**src/rtl/gray_rx_decoder_if.sv**
```systemverilog
// ---------------------------------------------------------------------------
// gray_rx_decoder_if
//   Bundles the sample/control inputs and the status outputs of the Gray
//   stream decoder.
//   master : the side that supplies Valid/Gray/Clr and observes the status.
//   slave  : the decoder itself.
//   Signals:
//     Valid      - Gray sample qualifier
//     Gray       - Gray-coded input word (W bits)
//     Clr        - synchronous clear of state, counter and sticky error
//     Bin        - registered binary decode of last accepted sample
//     Bin_valid  - one-cycle pulse, Bin updated
//     Overflow   - one-cycle pulse, accepted step 2^W-1 -> 0
//     Step_err   - one-cycle pulse, illegal transition
//     Err_sticky - latched error flag
//     Wrap_cnt   - saturating count of Overflow events
//     State      - 00 IDLE, 01 LOCK, 10 ERR
// ---------------------------------------------------------------------------
interface gray_rx_decoder_if #(
  parameter int W          = 3,
  parameter int WRAP_CNT_W = 8
);
  logic                  Valid;
  logic [W-1:0]          Gray;
  logic                  Clr;
  logic [W-1:0]          Bin;
  logic                  Bin_valid;
  logic                  Overflow;
  logic                  Step_err;
  logic                  Err_sticky;
  logic [WRAP_CNT_W-1:0] Wrap_cnt;
  logic [1:0]            State;

  modport master (
    output Valid, Gray, Clr,
    input  Bin, Bin_valid, Overflow, Step_err, Err_sticky, Wrap_cnt, State
  );

  modport slave (
    input  Valid, Gray, Clr,
    output Bin, Bin_valid, Overflow, Step_err, Err_sticky, Wrap_cnt, State
  );
endinterface

```
**src/rtl/gray_rx_decoder.sv**
```systemverilog
// ---------------------------------------------------------------------------
// gray_rx_decoder
//   Receives a Gray-coded counter word, decodes it to binary and checks that
//   the stream only holds or advances by +1 (modulo 2^W). Reports the decoded
//   value, wrap events, illegal steps, a sticky error flag and a saturating
//   wrap count. All outputs are registered; one cycle of latency.
//
//   Ports:
//     Clk     - system clock, rising edge
//     Reset_n - asynchronous active-low reset (all outputs to 0, State IDLE)
//     bus     - gray_rx_decoder_if.slave (Valid, Gray, Clr in;
//               Bin, Bin_valid, Overflow, Step_err, Err_sticky, Wrap_cnt,
//               State out)
//
//   Optional feature macro: GRAY_DEC_ZERO_RESYNC_EN
//     When defined, a jump to 0 while locked (from a value other than 0 or
//     2^W-1) is accepted as an upstream counter reset instead of an error.
// ---------------------------------------------------------------------------
module gray_rx_decoder #(
  parameter int W          = 3,
  parameter int WRAP_CNT_W = 8
) (
  input  logic              Clk,
  input  logic              Reset_n,
  gray_rx_decoder_if.slave  bus
);

  typedef enum logic [1:0] {
    IDLE = 2'b00,
    LOCK = 2'b01,
    ERR  = 2'b10
  } state_t;

  localparam logic [W-1:0]          BIN_MAX  = {W{1'b1}};
  localparam logic [W-1:0]          STEP_ONE = {{(W-1){1'b0}}, 1'b1};
  localparam logic [WRAP_CNT_W-1:0] WRAP_MAX = {WRAP_CNT_W{1'b1}};

  function automatic logic [W-1:0] gray2bin(input logic [W-1:0] g);
    logic [W-1:0] b;
    b[W-1] = g[W-1];
    for (int i = W-2; i >= 0; i--) begin
      b[i] = b[i+1] ^ g[i];
    end
    return b;
  endfunction

  function automatic logic [WRAP_CNT_W-1:0] sat_inc(input logic [WRAP_CNT_W-1:0] c);
    return (c == WRAP_MAX) ? c : c + 1'b1;
  endfunction

  state_t                state;
  logic [W-1:0]          bin_p1;
  logic                  vld_p1;
  logic                  ovf_p1;
  logic                  err_p1;
  logic                  sticky;
  logic [WRAP_CNT_W-1:0] wrap_cnt;

  logic [W-1:0]          bin_p0;
  logic [W-1:0]          step_p0;

  // Stage p0: combinational decode of the incoming sample and its distance
  // from the previously accepted value (modulo 2^W).
  assign bin_p0  = gray2bin(bus.Gray);
  assign step_p0 = bin_p0 - bin_p1;

  // Stage p1: registered result and stream-tracking FSM.
  always_ff @(posedge Clk or negedge Reset_n) begin
    if (!Reset_n) begin
      state    <= IDLE;
      bin_p1   <= '0;
      vld_p1   <= 1'b0;
      ovf_p1   <= 1'b0;
      err_p1   <= 1'b0;
      sticky   <= 1'b0;
      wrap_cnt <= '0;
    end else begin
      vld_p1 <= 1'b0;
      ovf_p1 <= 1'b0;
      err_p1 <= 1'b0;
      if (bus.Clr) begin
        // The sample on this edge is dropped; Bin keeps the last value.
        state    <= IDLE;
        sticky   <= 1'b0;
        wrap_cnt <= '0;
      end else if (bus.Valid) begin
        bin_p1 <= bin_p0;
        vld_p1 <= 1'b1;
        case (state)
          LOCK: begin
            if (step_p0 == STEP_ONE) begin
              // A +1 step from the top value can only land on 0: a wrap.
              if (bin_p1 == BIN_MAX) begin
                ovf_p1   <= 1'b1;
                wrap_cnt <= sat_inc(wrap_cnt);
              end
            end else if (step_p0 != '0) begin
`ifdef GRAY_DEC_ZERO_RESYNC_EN
              // Landing on 0 here means prev was neither 0 nor max (those
              // are the hold and wrap cases), so treat it as a resync.
              if (bin_p0 != '0) begin
                err_p1 <= 1'b1;
                sticky <= 1'b1;
                state  <= ERR;
              end
`else
              err_p1 <= 1'b1;
              sticky <= 1'b1;
              state  <= ERR;
`endif
            end
          end
          // IDLE and ERR: this sample becomes the new reference.
          default: state <= LOCK;
        endcase
      end
    end
  end

  assign bus.Bin        = bin_p1;
  assign bus.Bin_valid  = vld_p1;
  assign bus.Overflow   = ovf_p1;
  assign bus.Step_err   = err_p1;
  assign bus.Err_sticky = sticky;
  assign bus.Wrap_cnt   = wrap_cnt;
  assign bus.State      = state;

endmodule

```
**src/flat_wrapper.sv**
```systemverilog
// flat-port wrapper written by rule: the top's interface ports become plain ports
module gray_rx_decoder_flat 
#(
  parameter int W          = 3,
  parameter int WRAP_CNT_W = 8
)
  (Clk, Reset_n, bus_Valid, bus_Gray, bus_Clr, bus_Bin, bus_Bin_valid, bus_Overflow, bus_Step_err, bus_Err_sticky, bus_Wrap_cnt, bus_State);
  gray_rx_decoder_if #(.W(W), .WRAP_CNT_W(WRAP_CNT_W)) bus_i ();
  input  logic Clk;
  input  logic Reset_n;
  input wire logic [$bits(bus_i.Valid)-1:0] bus_Valid;
  input wire logic [$bits(bus_i.Gray)-1:0] bus_Gray;
  input wire logic [$bits(bus_i.Clr)-1:0] bus_Clr;
  output wire logic [$bits(bus_i.Bin)-1:0] bus_Bin;
  output wire logic [$bits(bus_i.Bin_valid)-1:0] bus_Bin_valid;
  output wire logic [$bits(bus_i.Overflow)-1:0] bus_Overflow;
  output wire logic [$bits(bus_i.Step_err)-1:0] bus_Step_err;
  output wire logic [$bits(bus_i.Err_sticky)-1:0] bus_Err_sticky;
  output wire logic [$bits(bus_i.Wrap_cnt)-1:0] bus_Wrap_cnt;
  output wire logic [$bits(bus_i.State)-1:0] bus_State;
  assign bus_i.Valid = bus_Valid;
  assign bus_i.Gray = bus_Gray;
  assign bus_i.Clr = bus_Clr;
  assign bus_Bin = bus_i.Bin;
  assign bus_Bin_valid = bus_i.Bin_valid;
  assign bus_Overflow = bus_i.Overflow;
  assign bus_Step_err = bus_i.Step_err;
  assign bus_Err_sticky = bus_i.Err_sticky;
  assign bus_Wrap_cnt = bus_i.Wrap_cnt;
  assign bus_State = bus_i.State;
  gray_rx_decoder #(.W(W), .WRAP_CNT_W(WRAP_CNT_W)) u_core (.Clk(Clk), .Reset_n(Reset_n), .bus(bus_i));
endmodule
```
**config.mk**
```make
export PLATFORM = ihp-sg13g2
export DESIGN_NAME = gray_rx_decoder_flat
export DESIGN_NICKNAME = d
export VERILOG_FILES = /design/src/rtl/gray_rx_decoder_if.sv /design/src/rtl/gray_rx_decoder.sv /design/src/flat_wrapper.sv
export SDC_FILE = /design/constraint.sdc
export NUM_CORES = 1
export LEC_CHECK = 0
export BUFFER_PORTS_ARGS = -buffer_cell sg13g2_buf_2
export CAP_MARGIN = 40
export CORE_MARGIN = 25
export CORE_UTILIZATION = 35
export DETAILED_ROUTE_END_ITERATION = 8
export GPL_TIMING_DRIVEN = 0
export MAX_ROUTING_LAYER = Metal4
export PLACE_DENSITY_LB_ADDON = 0.05
export SLEW_MARGIN = 5
export SYNTH_ARGS = -nofsm -noshare
export SYNTH_HDL_FRONTEND = slang
export SYNTH_SLANG_ARGS = --single-unit
export TNS_END_PERCENT = 20
```
**constraint.sdc**
```tcl
create_clock -name Clk -period 1.2 [get_ports Clk]
set_input_delay 0.06 -clock Clk [delete_from_list [all_inputs] [get_ports Clk]]
set_output_delay 0.06 -clock Clk [all_outputs]
set_load 0.02 [all_outputs]
```
=== Yosys cells after proc, flatten, opt, wreduce, memory -nomap -nowiden ===
Cells that the tools add are included.
W data, S select, Z words.

* Bits in registers: 17
* Latch bits: 0
* Bits in writable memories: 0
* ROM bits: 0
* Bits of input ports: 7
* Output and inout bits: 17
* Logic and storage cells: 58
* Memories: 0

* Add/sub/neg operators: 2
* Multiply operators: 0
* Div/mod/pow operators: 0
* $lt $le $gt $ge: 0
* Equal/unequal tests: 8
* Shifts and indexed selects: 0
* Mux-type cells: 28
* Bitwise operators: 3
* Reduce and logical (&&, ||, !) cells: 10

{| class="wikitable"
|+ Operator list
! kind !! count
|-
| $mux W8 || 6
|-
| $mux W1 || 17
|-
| $mux W2 || 5
|-
| $reduce_bool A2 Y1 || 5
|-
| $add A8 B1 Y8 const B || 1
|-
| $eq A8 B8 Y1 const B || 1
|-
| $reduce_and A5 Y1 || 1
|-
| $ne A2 B2 Y1 const B || 2
|-
| $reduce_and A4 Y1 || 1
|-
| $eq A3 B1 Y1 const B || 1
|-
| $eq A3 B3 Y1 const B || 1
|-
| $ne A3 B2 Y1 const B || 1
|-
| $ne A3 B3 Y1 const B || 1
|-
| $reduce_and A3 Y1 || 1
|-
| $reduce_bool A3 Y1 || 1
|-
| $sub A3 B3 Y3 || 1
|-
| $eq A2 B1 Y1 const B || 1
|-
| $reduce_and A2 Y1 || 1
|-
| $xor A1 B1 Y1 || 2
|-
| $not A1 Y1 || 1
|}

=== Logic depth before layout (Yosys ltp) ===
Gate-level depths: netlist of run 1.

* Word-level depth: 9
* Gate-level depth with buffers: 6

=== Worst setup path before layout of run 1 ===
Ideal clock, no wire load.

* Path kind: register to register
* Start point: register u_core.bin_p1[1] (netlist: u_core.bus.Bin[1])
* End point: register u_core.wrap_cnt[5] (netlist: u_core.bus.Wrap_cnt[5])
* Setup time: 0.122 ns
* Arrival time: 1.114 ns
* Required time: 1.078 ns
* Setup slack: -0.035 ns
* Stages on the path, launching flop included: 7
* Buffers on the path: 1
* Period minus slack after synthesis: 1.235 ns
* Cells stage by stage: dfrbpq_1 xnor2_1 mux2_1 a21o_1 buf_2 nor4_2 mux2_1

* Longest elaborated chain between the ends: 4
* Elaborated cells on any way between the ends: 6
* Classes of those cells: 1 x add/sub; 2 x eq/ne; 3 x reduce/logical

{| class="wikitable"
|+ Ends and longest elaborated chain
! element !! line !! source
|-
| from (decl) || gray_rx_decoder.sv:52 || <nowiki>logic [W-1:0] bin_p1;</nowiki>
|-
| from (signal assigned) || gray_rx_decoder.sv:87 || <nowiki>bin_p1 <= bin_p0;</nowiki>
|-
| $sub A3 B3 Y3 || gray_rx_decoder.sv:65 || <nowiki>assign step_p0 = bin_p0 - bin_p1;</nowiki>
|-
| $eq A3 B1 Y1 || gray_rx_decoder.sv:91 || <nowiki>if (step_p0 == STEP_ONE) begin</nowiki>
|-
| $reduce_bool A2 Y1 (no line) || -- ||
|-
| $reduce_and A5 Y1 (no line) * || -- ||
|-
| to (signal assigned) || gray_rx_decoder.sv:95 || <nowiki>wrap_cnt <= sat_inc(wrap_cnt);</nowiki>
|-
| to (decl) || gray_rx_decoder.sv:57 || <nowiki>logic [WRAP_CNT_W-1:0] wrap_cnt;</nowiki>
|}

Every way passes the cells marked *; elsewhere a longest branch is shown, timed or not.
A chain may end at the register's enable or synchronous reset.

=== Worst setup path after layout of run 1 ===
Same ends and word-level chain as after synthesis.

==> metrics.md, run 1 <==
| Metric | Value |
|---|---|
| Outcome | `complete, no violations` |
| Initial Util | `0.377` |
| Post-layout power | `0.00122 W` |
| Ys flop type | `dfrbpq_1` |
| Pin count of the biggest net entering global routing | `9` |
| Site Rows | `17` |
| Port-buffer cells | `23` |
| Area of the multi-input gates | `767 um2` |
| Nets@finish | `143` |
| Pre-antenna DRT Iters | `4` |
| Die span in x | `119 um` |
| CTS tree | `done` |
| WL per Instance | `24.7 um` |
| DR vias/cell | `5.80` |
| Mapped Avg Cell Area | `17.2 um2` |
| YS warnings | `1` |
| HP Class | `in -> async` |
| Worst vdd ir | `4.23 mV` |
| Final hold violations | `0` |
| Final Skew | `0.00686 ns` |
| Slew @ Worst Pin | `0.261 ns` |
| CP Max Fanout | `8` |
| Seq pwr share | `0.664` |
| Final setup vio count | `0` |
| Die ar. | `0.0141 mm2` |
| NetSw | `0.000253 W` |
| Fillers | `282` |
| Yosys cell types | `27` |
| WP data arrival | `1.25 ns` |
| Critical Path Source | `u_core.bus.Bin[1]` |
| Die height | `119 um` |
| Tcrit/Tclk final | `0.982` |
| RSZ-0062 raised after global routing | `true` |
| Top-area cell type share of the netlist area | `0.504` |
| Total of max-cap violations | `0` |
| Register area share after synthesis | `0.504` |
| Gpl congestion | `0.599` |
| Final HPWL DP | `2640 um` |
| Syn_nets | `103` |
| Top-count cell post-synth | `dfrbpq_1` |
| CTS Hold Bufs | `0` |
| Cell Area, Synth | `0.00165 mm2` |
| Sw frac | `0.207` |
| Number of synthesized register bits | `17` |
| Tapcells | `0` |
| Core area | `0.00438 mm2` |
| WHS | `0.0706 ns` |
| Slew margin rel. | `0.896` |
| Setup slack, reg-to-reg | `0.02 ns` |
| Reg2reg start | `u_core.bus.Bin[1]` |
| Root buf cell | `buf_2` |
| Share of layout cells above drive strength 1 | `0.263` |
| Area occupied by registers | `836 um2` |
| Congestion Overflow GR | `0` |
| Most frequent cells after synthesis | `dfrbpq_1, nor2_1, inv_1` |
| Crit start category | `register` |
| Clock buffer count from CTS | `5` |
| Total routed wirelength | `3380 um` |
| Worst-path clk slew | `0.06 ns` |
| Initial drt markers | `62` |
| First-pass GRT wire length | `5230 um` |
| Internal Power | `0.000970 W` |
| Combinational share of power | `0.156` |
| Clock latency on the worst-skew pair | `0.19 ns` |
| Clock group share of total power | `0.180` |
| Area delta synth->final | `22.2%` |
| Final slew viol count | `0` |
| Fmax | `848 MHz` |
| Max-fanout violation count | `0` |
| CP endpoint kind | `register` |
| Worst-case clock buffer depth | `2` |
| # IOs | `24` |
| Total track usage | `0.0486` |
| Final min period | `1.18 ns` |
| Req. time, crit path | `1.27 ns` |
| Worst reg-to-reg path cell count | `6` |
| Leakage power | `154 nW` |
| WS Path Type | `reg -> reg` |
| Pwr/cell area | `606 mW/mm2` |
| CTS Sinks | `17` |
| Leading area contributor after synthesis | `dfrbpq_1` |
| Top post-synthesis cells by area | `dfrbpq_1, mux2_1, nor2_1, o21ai_1, nor2b_1` |
| CTS H-tree depth | `2` |
| DRC | `0` |
| Initial antenna violation count | `0` |
| Cells after Synth | `96` |
| Number of diodes | `0` |
| Final ANT Viol Nets | `0` |
| Vias in the first global route | `811` |
| Via count | `795` |
| Reg-to-Reg End | `u_core.bus.Wrap_cnt[5]` |
## power groups by stage
stage	clock network, W	logic [W]	registers (W)
floorplan	0	0.0000857	0.000837
global placement	0	0.000158	0.000825
detailed placement	0	0.000168	0.000826
CTS	0.000226	0.000186	0.000813
global route	0.000250	0.000211	0.000814
finish	0.000220	0.000191	0.000812
## cell families (layout without fill, tap and decap cells)
group | after synthesis | count (layout) | share of synthesized area
XOR/XNOR | 5 | 5 | 0.0440
AO/OA/AOI/OAI | 14 | 14 | 0.0912
multiplexers | 6 | 6 | 0.0659
buffers and inverters | 9 | 50 | 0.0330
AND/OR/NAND/NOR | 45 | 45 | 0.262
flip-flops | 17 | 17 | 0.504
## worst max-delay path, cell delays in order (launching register included)
cell and delay [ns]:
dfrbpq_2 0.21, xnor2_1 0.10, mux2_1 0.19, a21o_1 0.14, buf_8 0.10, nor4_2 0.15
mux2_1 0.18
## per-layer routing
| layer | share of wire | up-vias | wire, um | global-route usage |
|---|---|---|---|---|
| Metal2 | 0.53 | 364 | 1780 | 0.0837 |
| Metal1 | - | 429 | - | - |
| Metal5 | 0 | - | 0 | - |
| Metal3 | 0.47 | 2 | 1600 | 0.0589 |
| Metal4 | 0.0015 | 0 | 5 | 0 |
## worst max path at each step
| stage | to | slack [ns] | cells past startpoint |
|---|---|---|---|
| finish | u_core.bus.Wrap_cnt[5] | 0.02 | 6 |
| global route | u_core.bus.Wrap_cnt[2] | -0.03 | 5 |
| CTS | u_core.bus.Wrap_cnt[5] | -0.001 | 6 |
| detailed placement | u_core.bus.Wrap_cnt[3] | -0.16 | 7 |
| global placement | u_core.bus.Wrap_cnt[5] | -0.01 | 6 |
| floorplan | u_core.bus.Wrap_cnt[5] | 0.02 | 6 |
## repair_timing
action | in CTS | in global routing
pin swaps | 3 | 5
setup endpoints to repair | 5 | 7
setup buffers | 2 | 5
gates resized for setup | 5 | 0
## area by class of cell
class,instances,area share
Buffer,1,0.00360
Clock inverter,3,0.00809
Sequential cell,17,0.415
Multi-Input combinational cell,70,0.380
Inverter,7,0.0189
Clock buffer,5,0.0225
Timing Repair Buffer,34,0.152
## registers in the layout (all words and copies together) (netlist names)
name / flops
u_core.bus.Err_sticky: 1
u_core.bus.Wrap_cnt: 8
u_core.bus.Step_err: 1
u_core.bus.State: 2
u_core.bus.Overflow: 1
u_core.bus.Bin_valid: 1
u_core.bus.Bin: 3
## placed cells by master (no fill, tap or decap), drive strengths merged, types with 3 or more instances in the layout
| cell | Yosys | layout |
|---|---|---|
| buf | 2 | 40 |
| dfrbpq | 17 | 17 |
| inv | 7 | 10 |
| nor2 | 8 | 8 |
| mux2 | 6 | 6 |
| o21ai | 6 | 6 |
| nand2 | 6 | 6 |
| nor2b | 5 | 5 |
| nand3 | 4 | 4 |
| and2 | 4 | 4 |
| nand4 | 4 | 4 |
| a21oi | 4 | 4 |
| xnor2 | 3 | 3 |
| nor3 | 3 | 3 |
| nor4 | 3 | 3 |
## stage by stage
stage | util | worst slack [ns] | instance area (um2) | setup TNS [ns] | cells
3_5_place_dp | 0.432 | -0.157 | 1890 | -0.525 | 123
5_1_grt | 0.461 | -0.0350 | 2020 | -0.149 | 137
4_1_cts | 0.452 | -0.00100 | 1980 | -0.00100 | 132
2_1_floorplan | - | 0.0213 | 1650 | 0 | 96
3_3_place_gp | 0.425 | -0.0145 | 1860 | -0.0267 | 119
6_report | 0.461 | 0.0212 | 2020 | 0 | 137
No activity file was read; power rests on OpenSTA's default activity.
==> run 2, diff against run 1 <==
--- a/config.mk
+++ b/config.mk
@@ -7,12 +7,13 @@
 export LEC_CHECK = 0
 export BUFFER_PORTS_ARGS = -buffer_cell sg13g2_buf_2
 export CAP_MARGIN = 40
-export CORE_MARGIN = 25
-export CORE_UTILIZATION = 35
+export CORE_AREA = 20 20 83 86
 export DETAILED_ROUTE_END_ITERATION = 8
+export DIE_AREA = 0 0 103 106
 export GPL_TIMING_DRIVEN = 0
 export MAX_ROUTING_LAYER = Metal4
 export PLACE_DENSITY_LB_ADDON = 0.05
+export SETUP_SLACK_MARGIN = 0.5
 export SLEW_MARGIN = 5
 export SYNTH_ARGS = -nofsm -noshare
 export SYNTH_HDL_FRONTEND = slang
==> run 2 against run 1 <==
Net effect: the run now ends with setup timing unresolved; count of clock-buffer cells in the layout unchanged; via count is 0.25% higher; fmax down 3.0%; critical endpoint is now u_core.bus.Wrap_cnt[3]; largest cell class unchanged; largest power group unchanged.
==> metrics.md, run 2 (synthesis results as in run 1) <==
| Metric | Value |
|---|---|
| Slew margin rel. | `0.894 (-0.00166)` |
| Commonest non-fill, non-tap cell in the layout | `buf_2` |
| Via count | `797 (+0.25%)` |
| Post-layout power | `0.00127 W (+4.2%)` |
| Congestion Overflow GR | `0 (unchanged)` |
| Crit start category | `register` |
| Sw frac | `0.206 (-0.000619)` |
| Total track usage | `0.0617 (+0.0131)` |
| Clock latency on the worst-skew pair | `0.18 ns (about the same)` |
| Critical Path Source | `u_core.bus.Bin[1]` |
| Total routed wirelength | `3230 um (-4.6%)` |
| Initial drt markers | `27 (-56%)` |
| Reg2reg start | `u_core.bus.Bin[1]` |
| DRC | `0 (unchanged)` |
| Die span in x | `103 um (-13%)` |
| Nets@finish | `145 (+1.4%)` |
| CTS Sinks | `17 (unchanged)` |
| Internal Power | `0.00101 W (+4.3%)` |
| Initial antenna violation count | `0 (unchanged)` |
| Leakage power | `114 nW (-26%)` |
| Pwr/cell area | `612 mW/mm2 (+1.0%)` |
| RSZ-0062 raised after global routing | `true` |
| Failing checks | `setup timing` |
| Final min period | `1.22 ns (+0.0369 ns)` |
| Worst-case clock buffer depth | `2 (unchanged)` |
| DR vias/cell | `5.73 (-1.2%)` |
| Final setup vio count | `5 (+5)` |
| Combinational share of power | `0.192 (+0.036)` |
| Gpl congestion | `0.602 (+0.48%)` |
| Outcome | `finished, violations left` |
| NetSw | `0.000262 W (+3.9%)` |
| Slew @ Worst Pin | `0.265 ns (+0.00416 ns)` |
| Die ar. | `0.0109 mm2 (-22%)` |
| Final HPWL DP | `2440 um (-7.5%)` |
| Final Skew | `0.00665 ns (-0.000211 ns)` |
| Number of diodes | `0 (unchanged)` |
| CP endpoint kind | `register` |
| Tapcells | `0 (unchanged)` |
| Final hold violations | `0 (unchanged)` |
| Critical path capture point | `u_core.bus.Wrap_cnt[3]` |
| Reg-to-Reg End | `u_core.bus.Wrap_cnt[3]` |
| Post-layout util | `0.551 (+0.0908)` |
| Die height | `106 um (-11%)` |
| Worst reg-to-reg path cell count | `7 (+1)` |
| Final ANT Viol Nets | `0 (unchanged)` |
| Core area | `0.00377 mm2 (-14%)` |
| Area delta synth->final | `26.0%` |
| Worst slack at placement | `-0.132 ns (+0.0250 ns)` |
| Worst Setup Slack, final | `-0.0157 ns (-0.0369 ns)` |
| Fillers | `216 (-23%)` |
| # IOs | `24 (unchanged)` |
| CP Max Fanout | `5 (-3)` |
| Clock group share of total power | `0.170 (-0.010)` |
| Seq pwr share | `0.639 (-0.025)` |
| Final slew viol count | `0 (unchanged)` |
| Pin count of the biggest net entering global routing | `9 (unchanged)` |
| Worst vdd ir | `6.77 mV (+60%)` |
| Share of layout cells above drive strength 1 | `0.273 (+0.0106)` |
| Tcrit/Tclk final | `1.01 (+0.0308)` |
| Fmax | `823 MHz (-3.0%)` |
| Finished Layout Cells | `139 (+1.5%)` |
| Max reg flops | `8 (unchanged)` |
| Worst-path clk slew | `0.06 ns (about the same)` |
| Initial Util | `0.438 (+0.0605)` |
| Total of max-cap violations | `0 (unchanged)` |
| Port-buffer cells | `23 (unchanged)` |
| WL per Instance | `23.2 um (-6.0%)` |
| Root buf cell | `buf_2` |
| Commonest non-fill, non-tap cells in the layout | `buf_2, dfrbpq_1, buf_1` |
| Placed instance count | `123 (unchanged)` |
| HP Class | `in -> async` |
| Vias in the first global route | `871 (+7.4%)` |
| Setup TNS | `-0.0450 ns (-0.0450 ns)` |
| WP data arrival | `1.29 ns (+0.04 ns)` |
| Req. time, crit path | `1.27 ns (about the same)` |
| Max-fanout violation count | `0 (unchanged)` |
| Clock buffer count from CTS | `5 (unchanged)` |
| Setup slack, reg-to-reg | `-0.02 ns (-0.04 ns)` |
| First-pass GRT wire length | `5220 um (-0.13%)` |
| Pre-antenna DRT Iters | `4 (unchanged)` |
| CTS H-tree depth | `2 (unchanged)` |
| WS Path Type | `reg -> reg` |
| Site Rows | `16 (-1)` |
| CTS tree | `done` |
[run 2: through the flow]
step,hold WS (ns),area (um2)
final,0.0504,2080
after global routing,0.0382,2080
after CTS,0.0444,2060
after detailed placement,0.239,1910
after global placement,0.282,1880
after floorplan,0.157,1670
[run 2: final cells by class]
type | instances | area, um2 | share of cell area
inverters | 7 | 38.1 | 0.0183
repair buffers | 35 | 336 | 0.161
clock inverters | 3 | 16.3 | 0.00785
flip-flops and latches | 17 | 836 | 0.402
plain buffers | 2 | 30.8 | 0.0148
clock buffers | 5 | 45.4 | 0.0218
multi-input cells | 70 | 778 | 0.374
[run 2: power by group through the flow]
stage	sequential [W]	clock, W	combinational (W)
after floorplan	0.000839	0	0.000100
after global placement	0.000826	0	0.000170
after CTS	0.000814	0.000224	0.000238
final	0.000814	0.000216	0.000244
after global routing	0.000816	0.000243	0.000269
after detailed placement	0.000827	0	0.000180
[run 2: worst min-delay path by stage]
stage                    from                endpoint  slack (ns)  cells past startpoint
floorplan             Reset_n       u_core.bus.Bin[0]        0.16                      0
global placement    bus_Valid     u_core.bus.State[0]        0.28                      3
detailed placement    Reset_n  u_core.bus.Wrap_cnt[6]        0.24                      1
CTS                   Reset_n  u_core.bus.Wrap_cnt[6]        0.04                      1
global route          Reset_n  u_core.bus.Wrap_cnt[6]        0.04                      1
finish                Reset_n  u_core.bus.Wrap_cnt[6]        0.05                      1
[run 2: per-layer routing]
layer,wire [um],part of all wire,GRT usage,vias to the layer above
Metal1,-,-,-,431
Metal2,1780,0.55,0.113,360
Metal3,1430,0.44,0.0691,6
Metal4,20,0.0062,0,0
Metal5,0,0,-,-
[run 2: timing repair]
action                                  CTS  global route
hold buffers                              0             0
endpoints found under the setup margin   13            13
pin swaps                                12             6
setup buffers                             6             2
resized for setup                         6             1
[run 2: critical path: stages, from the launching register on]
cell	delay, ns
dfrbpq_2	0.22
xnor2_1	0.10
mux2_1	0.19
a21o_1	0.13
buf_8	0.08
buf_1	0.07
nor3_1	0.14
mux2_1	0.19
